==> config.mk <==
export PLATFORM = asap7
export DESIGN_NAME = mc_req_queue
export DESIGN_NICKNAME = d
export VERILOG_FILES = /design/src/rtl/mc_req_queue.sv
export SDC_FILE = /design/constraint.sdc
export NUM_CORES = 2
export LEC_CHECK = 0
export BUFFER_PORTS_ARGS = -buffer_cell BUFx2_ASAP7_75t_R
export CORE_ASPECT_RATIO = 1.75
export CORE_MARGIN = 1.5
export CORE_UTILIZATION = 45
export CORNER = WC
export CTS_BUF_LIST = BUFx2_ASAP7_75t_R
export CTS_CLUSTER_SIZE = 12
export DETAILED_ROUTE_END_ITERATION = 6
export PLACE_DENSITY = 0.69
export SLEW_MARGIN = 15
export SYNTH_ARGS = -nofsm -noshare
export SYNTH_HDL_FRONTEND = slang
export SYNTH_SLANG_ARGS = --single-unit
export TNS_END_PERCENT = 50
==> constraint.sdc <==
# times in ps, capacitances in fF
create_clock -name cpu_clk -period 979 [get_ports cpu_clk]
set_input_delay 293.7 -clock cpu_clk [delete_from_list [all_inputs] [get_ports cpu_clk]]
set_output_delay 293.7 -clock cpu_clk [all_outputs]
set_load 1 [all_outputs]
==> src/rtl/mc_req_queue.sv <==
// ---------------------------------------------------------------------------
// mc_req_queue
//   Front end of the DDR5 memory controller. A single staging slot accepts a
//   timestamped CPU request and holds it until the free-running CPU cycle
//   counter reaches the request timestamp. The request is then decoded into
//   DDR5 address fields and pushed into an in-order FIFO that the DRAM command
//   scheduler drains from the head.
//
// Ports
//   cpu_clk, rst_n          clock (rising edge) / async active-low reset
//   in_valid, in_ready      request handshake; accepted when both are high
//   in_time/core/type/addr  request fields, sampled only on accept
//   out_valid, out_ready    head handshake; popped when both are high
//   out_time/core/type      head request fields
//   out_row/col/ba/bg/ch/bsel  decoded DDR5 fields of the head entry
//   count, full             FIFO occupancy / occupancy == DEPTH
//   cycle_cnt               free-running CPU cycle counter
//   err_type                one-cycle pulse after an illegal-type accept
// ---------------------------------------------------------------------------
module mc_req_queue #(
  parameter int DEPTH  = 16,
  parameter int TIME_W = 64,
  parameter int CORE_W = 4,
  parameter int ADDR_W = 34
) (
  input  logic                       cpu_clk,
  input  logic                       rst_n,
  input  logic                       in_valid,
  output logic                       in_ready,
  input  logic [TIME_W-1:0]          in_time,
  input  logic [CORE_W-1:0]          in_core,
  input  logic [1:0]                 in_type,
  input  logic [ADDR_W-1:0]          in_addr,
  output logic                       out_valid,
  input  logic                       out_ready,
  output logic [TIME_W-1:0]          out_time,
  output logic [CORE_W-1:0]          out_core,
  output logic [1:0]                 out_type,
  output logic [15:0]                out_row,
  output logic [9:0]                 out_col,
  output logic [1:0]                 out_ba,
  output logic [2:0]                 out_bg,
  output logic                       out_ch,
  output logic [1:0]                 out_bsel,
  output logic [$clog2(DEPTH+1)-1:0] count,
  output logic                       full,
  output logic [TIME_W-1:0]          cycle_cnt,
  output logic                       err_type
);

  localparam int PTR_W = $clog2(DEPTH);
  localparam int CNT_W = $clog2(DEPTH+1);

  typedef enum logic [1:0] {
    S_IDLE    = 2'd0,
    S_WAIT    = 2'd1,
    S_BLOCKED = 2'd2
  } state_t;

  // Decoded request as stored in the FIFO.
  typedef struct packed {
    logic [TIME_W-1:0] t;
    logic [CORE_W-1:0] core;
    logic [1:0]        rtype;
    logic [15:0]       row;
    logic [9:0]        col;
    logic [1:0]        ba;
    logic [2:0]        bg;
    logic              ch;
    logic [1:0]        bsel;
  } entry_t;

  state_t state, state_next;

  logic [TIME_W-1:0] stg_time;
  logic [CORE_W-1:0] stg_core;
  logic [1:0]        stg_type;
  logic [ADDR_W-1:0] stg_addr;

  entry_t            mem [DEPTH];
  entry_t            new_entry;
  entry_t            head;
  logic [PTR_W-1:0]  wr_ptr, rd_ptr;

  logic accept, due, push, pop, push_ok;

  assign accept    = in_valid & in_ready;
  assign due       = (cycle_cnt >= stg_time);
  assign out_valid = (count != '0);
  assign full      = (count == CNT_W'(DEPTH));
  assign pop       = out_valid & out_ready;
  // A full FIFO still takes a push when the head leaves in the same cycle.
  assign push_ok   = (count < CNT_W'(DEPTH)) | pop;

  // ---------------- free-running cycle counter ----------------
  // NOTE: clocked state uses non-blocking assignments so every register
  // samples pre-edge values regardless of process evaluation order.
  always_ff @(posedge cpu_clk or negedge rst_n) begin
    if (!rst_n) cycle_cnt <= '0;
    else        cycle_cnt <= cycle_cnt + TIME_W'(1);
  end

  // ---------------- staging FSM: state register ----------------
  always_ff @(posedge cpu_clk or negedge rst_n) begin
    if (!rst_n) state <= S_IDLE;
    else        state <= state_next;
  end

  // ---------------- staging FSM: next state ----------------
  // NOTE: every combinational output gets a default first so no path
  // through the case leaves it unassigned and infers a latch.
  always_comb begin
    state_next = state;
    unique case (state)
      S_IDLE:    if (accept && in_type != 2'd3) state_next = S_WAIT;
      S_WAIT:    if (due) state_next = push_ok ? S_IDLE : S_BLOCKED;
      S_BLOCKED: if (push_ok) state_next = S_IDLE;
      default:   state_next = S_IDLE;
    endcase
  end

  // ---------------- staging FSM: outputs ----------------
  always_comb begin
    in_ready = 1'b0;
    push     = 1'b0;
    unique case (state)
      S_IDLE:    in_ready = 1'b1;
      S_WAIT:    push     = due & push_ok;
      S_BLOCKED: push     = push_ok;
      default:   in_ready = 1'b0;
    endcase
  end

  // Staging slot: captured only on a legal accept, so in_* are ignored
  // whenever in_ready is low.
  always_ff @(posedge cpu_clk or negedge rst_n) begin
    if (!rst_n) begin
      stg_time <= '0;
      stg_core <= '0;
      stg_type <= '0;
      stg_addr <= '0;
    end else if (accept && in_type != 2'd3) begin
      stg_time <= in_time;
      stg_core <= in_core;
      stg_type <= in_type;
      stg_addr <= in_addr;
    end
  end

  // Illegal requests are dropped; flag them one cycle after the accept.
  always_ff @(posedge cpu_clk or negedge rst_n) begin
    if (!rst_n) err_type <= 1'b0;
    else        err_type <= accept & (in_type == 2'd3);
  end

  // ---------------- address decode at push ----------------
  always_comb begin
    new_entry.t     = stg_time;
    new_entry.core  = stg_core;
    new_entry.rtype = stg_type;
    new_entry.row   = stg_addr[33:18];
    new_entry.col   = {stg_addr[17:12], stg_addr[5:2]};
    new_entry.ba    = stg_addr[11:10];
    new_entry.bg    = stg_addr[9:7];
    new_entry.ch    = stg_addr[6];
    new_entry.bsel  = stg_addr[1:0];
  end

  // ---------------- FIFO storage ----------------
  // NOTE: the entry array has no reset; an entry is only visible after it
  // is written, and emptiness is tracked by count, not by memory contents.
  always_ff @(posedge cpu_clk) begin
    if (push) mem[wr_ptr] <= new_entry;
  end

  // Pointers are exactly log2(DEPTH) bits and wrap on overflow.
  always_ff @(posedge cpu_clk or negedge rst_n) begin
    if (!rst_n) begin
      wr_ptr <= '0;
      rd_ptr <= '0;
      count  <= '0;
    end else begin
      if (push) wr_ptr <= wr_ptr + PTR_W'(1);
      if (pop)  rd_ptr <= rd_ptr + PTR_W'(1);
      unique case ({push, pop})
        2'b10:   count <= count + CNT_W'(1);
        2'b01:   count <= count - CNT_W'(1);
        default: count <= count;
      endcase
    end
  end

  // Head fields are forced to zero while empty so outputs read 0 after reset.
  assign head = mem[rd_ptr];

  always_comb begin
    out_time = '0;
    out_core = '0;
    out_type = '0;
    out_row  = '0;
    out_col  = '0;
    out_ba   = '0;
    out_bg   = '0;
    out_ch   = 1'b0;
    out_bsel = '0;
    if (out_valid) begin
      out_time = head.t;
      out_core = head.core;
      out_type = head.rtype;
      out_row  = head.row;
      out_col  = head.col;
      out_ba   = head.ba;
      out_bg   = head.bg;
      out_ch   = head.ch;
      out_bsel = head.bsel;
    end
  end

endmodule

# ---- After elaboration in Yosys (flattened, before gate mapping)
# Memories as Yosys holds them, arrays and structs flattened.
# Index checks and enable logic that the tools add are counted.
# Widths: inputs -> output; s select.
dict set report word_totals {
  register_bits 184
  ramBits 1664
  in_bits 108
  out_inout_bits 177
  memories 1
}
dict set report classes {
  addsub 5
  order_cmp 2
  eq_ne 10
  mux 19
  bitwise_logic 5
  n_reduce_logical 5
}
# name depth width read_ports rd_ports_with_merged_regs wr line
set mem_list {}
lappend mem_list {mem 16 104 1 0 1 80} ;# entry_t mem [DEPTH];
# op n
set ops {}
lappend ops {{$add 64x1->64 const B} 1}
lappend ops {{$ge 64x64->1} 1}
lappend ops {{$mux 64} 1}
lappend ops {{$mux 16} 1}
lappend ops {{$mux 2} 7}
lappend ops {{$mux 10} 1}
lappend ops {{$pmux 5 s2} 1}
lappend ops {{$add 4x1->4 const B} 2}
lappend ops {{$ne 2x2->1 const B} 4}
lappend ops {{$eq 2x2->1 const B} 3}
lappend ops {{$pmux 2 s3} 1}
lappend ops {{$add 5x1->5 const B} 1}
lappend ops {{$eq 5x5->1 const B} 1}
lappend ops {{$lt 5x5->1 const B} 1}
lappend ops {{$reduce_bool 5->1} 1}
lappend ops {{$sub 5x1->5 const B} 1}
lappend ops {{$and 1x1->1} 4}
lappend ops {{$eq 2x1->1 const B} 2}
lappend ops {{$mux 1} 4}
lappend ops {{$mux 4} 1}
lappend ops {{$mux 3} 1}
lappend ops {{$reduce_and 3->1} 1}
lappend ops {{$logic_not 2->1} 1}
lappend ops {{$pmux 1 s2} 1}
lappend ops {{other kinds (3)} 3}

# ---- Logic depth before layout (Yosys ltp)
dict set report logic_depth {
  depth_word 7
  depth_mapped 15
  depth_no_buf 14
}

# ---- Least setup slack after synthesis
# Ideal clock, no wire load.
dict set report synth_timing {
  path_kind {reg-to-reg}
  startpoint {register cycle_cnt[0]}
  endpoint {register cycle_cnt[63]}
  setup_ps 38.2
  arrival_ps 781.5
  t_required_ps 940.8
  slack_ps 159.3
  path_stages_with_launch 13
  path_buffers 2
  synth_period_minus_slack_ps 819.7
  path_cell_list {DFFASRHQNx1 -> OR4x1 -> OR4x1 -> OR2x2 -> BUFx3 -> OR3x1 -> OR3x1 -> BUFx3 -> OR4x1 -> OR4x1 -> OR3x1 -> OR3x1 -> XNOR2x1}
}
dict set report synth_between {
  elab_chain_len 1
}
# element line
set synth_lines {}
lappend synth_lines {{from (decl)} 47} ;# output logic [TIME_W-1:0] cycle_cnt,
lappend synth_lines {{from (signal assigned)} 100} ;# else cycle_cnt <= cycle_cnt + TIME_W'(1);
lappend synth_lines {{$add 64x1->64} 100}
# Every way passes these cells.
# A chain may end at the register's enable or synchronous reset.

# ---- Worst setup path after layout
dict set report layout_timing {
  startpoint {register rd_ptr[0]}
  endpoint {output out_time[18]}
}
dict set report layout_between {
  elab_chain_len 2
}
# element line
set layout_lines {}
lappend layout_lines {{from (decl)} 83} ;# logic [PTR_W-1:0] wr_ptr, rd_ptr;
lappend layout_lines {{from (signal assigned)} 184} ;# if (pop) rd_ptr <= rd_ptr + PTR_W'(1);
lappend layout_lines {{$mem_v2 16x104} n/a}
lappend layout_lines {{$mux 64} 206} ;# if (out_valid) begin
lappend layout_lines {{to (decl)} 36} ;# output logic [TIME_W-1:0] out_time,
# Every way passes these cells.

==> flow_metrics.py <==
metrics = {
    "route": {
        "drc_errors": 0,
        "ant_nets": 0,
        "dr.pass1.iters": 5,
        "routed_wl_um": 37400,
        "viasPerCell": 8.83,
        "drt_iter0_drc": 2010,
        "wire_per_inst_um": 3.39,
        "vias": 97553,
    },
    "sta": {
        "finalSetupTns_ps": -14244,
        "worstMarginPinSlew_ps": 388,
        "setup_viol": 105,
        "drv_slew": 56,
        "skew_ps": 38.7,
        "final_hold_viol_count": 0,
        "max-slew-margin-rel": -0.211,
        "rsz0062_at_grt": "true",
        "fin_ws_ps": -168,
        "max_freq_mhz": 872,
        "fin_crit_ps": 1147,
        "hold_slack_ps": 52.3,
        "finalCritPeriodShare": 1.17,
    },
    "synthesis": {
        "yosysUniqueCellTypes": 37,
        "synth_ff_type": "DFFHQNx1",
        "synthTopCellsByArea": "DFFHQNx1 (37%), AOI21x1 (14%), AND3x1 (11%), BUFx2 (6.1%), DFFASRHQNx1 (5.3%)",
        "synth_common_cells": "DFFHQNx1 (1,664), AND3x1 (1,657), AOI21x1 (1,574), BUFx2 (1,107), AO21x1 (752)",
        "syn_area_mm2": 0.00131,
        "async_flop_share": 0.0996,
        "yosys_warnings": 1,
        "synth_cells": 10068,
        "synth_top_cell_area_share": 0.369,
        "synth_compound_area_frac": 0.280,
        "synthAdderAreaFrac": 0.00145,
        "synth-xor-area-share": 0.0117,
        "yosysTopAreaCell": "DFFHQNx1",
        "synth_seq_cells": 1848,
        "yosys.area_share.simple": 0.205,
        "synth_comb_area_leader": "compound AO/OA/AOI/OAI gates",
        "ys_seq_area_frac": 0.422,
        "syn_avg_cell_area_um2": 0.131,
        "yosysMostFrequentCell": "DFFHQNx1",
    },
    "min_path": {
        "hp-class": "input port to flop",
        "hp-start": "in_time[15]",
    },
    "floorplanning": {
        "coreArea_mm2": 0.00291,
        "num_io_pins": 285,
        "die-area_mm2": 0.00327,
        "die_y_um": 74.5,
        "initial_utilization": 0.452,
        "die_w_um": 43.9,
        "rows": 264,
    },
    "placement": {
        "dp_hpwl_um": 23600,
        "placed_cell_area_mm2": 0.00132,
        "io_buffers": 284,
        "gp_congestion": 0.597,
    },
    "finish": {
        "layout.nets": 10271,
        "drive_gt1_frac": 0.287,
        "fin_util": 0.471,
        "diodes": 0,
        "area_growth_syn_to_layout_pct": 4.28,
        "postLayoutCellArea_mm2": 0.00137,
    },
    "setup_path": {
        "cp.required_ps": 685,
        "critical_path.max_fanout": 63,
        "critPathCaptureType": "output port",
        "crit_start": "rd_ptr[0]",
        "crit_arrival_ps": 854,
        "critPathKind": "flop to output port",
        "r2r-start": "cycle_cnt[29]",
        "start_kind": "flop",
    },
    "cts": {
        "numCtsBuffers": 316,
        "clkSlewWorstSetupHoldPaths_ps": 45,
        "cts_tree": "done",
        "clk_path_buf_depth": 4,
        "h-tree-depth": 5,
        "clock_sinks": 1848,
        "cts_root_buf": "BUFx2",
        "clock_latency_ps": 266,
    },
    "job": {
        "maxCapViolCount": 0,
    },
    "run_status": {
        "violations": "slew limit, setup timing",
        "status": "finished, violations left",
    },
    "global_routing": {
        "grt_max_degree": 97,
        "grt_usage": 0.133,
        "grt_pass1_vias": 88071,
        "grt_overflow": 0,
        "grt_pass1_wl_um": 54000,
    },
    "pwr": {
        "power_density_mw_per_mm2": 3900,
        "total_power_uw": 5340,
        "p_leak_uw": 17.7,
        "irDropWorstVdd_mv": 2.77,
    },
}
## routing by layer
metal  vias to the layer above  global-route usage  routed length (um)
M2                       54763               0.279               11700
M1                       34661                   -                   -
M4                         827              0.0326                4650
M5                          12              0.0246                 973
M6                           4            0.000592                  38
M7                           -            0.000386                  17
M3                        7286               0.302               20100
## area by class of cell
cell class                      instances  area (um2)
Tie cell                              184        8.05
Timing Repair inverter                  1      0.0875
Clock inverter                         62        3.88
Multi-Input combinational cell       6576         656
Inverter                              527        23.3
Tap cell                              661        19.3
Timing Repair Buffer                  708        70.2
Sequential cell                      1848         555
Clock buffer                          480        35.0
Fill cell                           14293        1540
## per-stage QoR
| step | setup slack, ps | cells |
|---|---|---|
| 5_1_grt | -225 | 11047 |
| 4_1_cts | -182 | 11030 |
| 2_1_floorplan | 159 | 10251 |
| 3_3_place_gp | -25.8 | 10483 |
| 3_5_place_dp | -31.7 | 10483 |
| 6_report | -168 | 11047 |
## final timing paths
path                                endpoint  slack, ps  cells past startpoint
worst min-delay path            stg_time[15]         52                      2
worst max register to register   mem[12][78]         -4                     11
min in group asynchronous       stg_time[52]         59                      2
max in group asynchronous        stg_addr[9]        646                      4
worst min register to register   mem[12][78]         76                      1
worst max-delay path            out_time[18]       -168                     10
## worst max-delay path: stages, from the launching register on
cell and delay [ps]:
DFFASRHQNx1 107, BUFx10 57, BUFx12f 46, AND2x4 58
AO21x1 33, OR2x2 34, OA211x2 53, OR3x1 54
INVx1 20, OA21x2 32, BUFx2 42
## placed cells by master, fill, tap and decap left out, drive strengths merged, types with 4 or more instances in the layout
| cell type | Yosys | layout |
|---|---|---|
| NOR2 | 119 | 119 |
| XNOR2 | 88 | 88 |
| OAI21 | 95 | 95 |
| AND5 | 4 | 4 |
| OA22 | 4 | 4 |
| OR2 | 98 | 98 |
| BUF | 1116 | 1188 |
| NAND2 | 325 | 325 |
| AO21 | 752 | 752 |
| AND4 | 10 | 10 |
| OR3 | 269 | 269 |
| AOI22 | 5 | 5 |
| AO22 | 17 | 17 |
| OR5 | 4 | 4 |
| OA21 | 499 | 499 |
| MAJ | 13 | 13 |
| DFFHQN | 1664 | 1664 |
| DFFASRHQN | 184 | 184 |
| INV | 527 | 590 |
| TIEHI | 1 | 184 |
| OA31 | 6 | 6 |
| XOR2 | 8 | 8 |
| AND3 | 1657 | 1657 |
| OR4 | 12 | 12 |
| AND2 | 575 | 575 |
| AOI21 | 1574 | 1574 |
| OA211 | 430 | 430 |
## registers in the layout, indices dropped and copies added, names as in the netlist
name / cells
mem: 1664
cycle_cnt: 64
stg_time: 64
stg_addr: 34
count: 5
rd_ptr: 4
stg_core: 4
wr_ptr: 4
state: 2
stg_type: 2
err_type: 1
## power breakdown
| part | total [uW] | switching, uW | internal [uW] |
|---|---|---|---|
| sequential | 1960 | 148 | 1800 |
| combinational | 2340 | 1330 | 997 |
| clock | 1050 | 655 | 391 |
| total | 5340 | 2130 | 3190 |
## logic make-up (layout without fill, tap and decap cells)
group           after synthesis  count (layout)
buf+inv                    1643            1778
simple gates               3075            3075
xor+xnor                     96              96
compound gates             3391            3391
other cells                   1             184
fa+ha+maj                    14              14
flops                      1848            1848
## timing repair
action | CTS | global route
endpoints found under the hold margin | 0 | 13
resized for setup | 148 | 58
setup buffers | 4 | 3
hold buffers | 0 | 1
endpoints found under the setup margin | 1463 | 313
pin swaps | 1 | 2
cloned | 1 | 2
No activity file was read; power rests on OpenSTA's default activity.
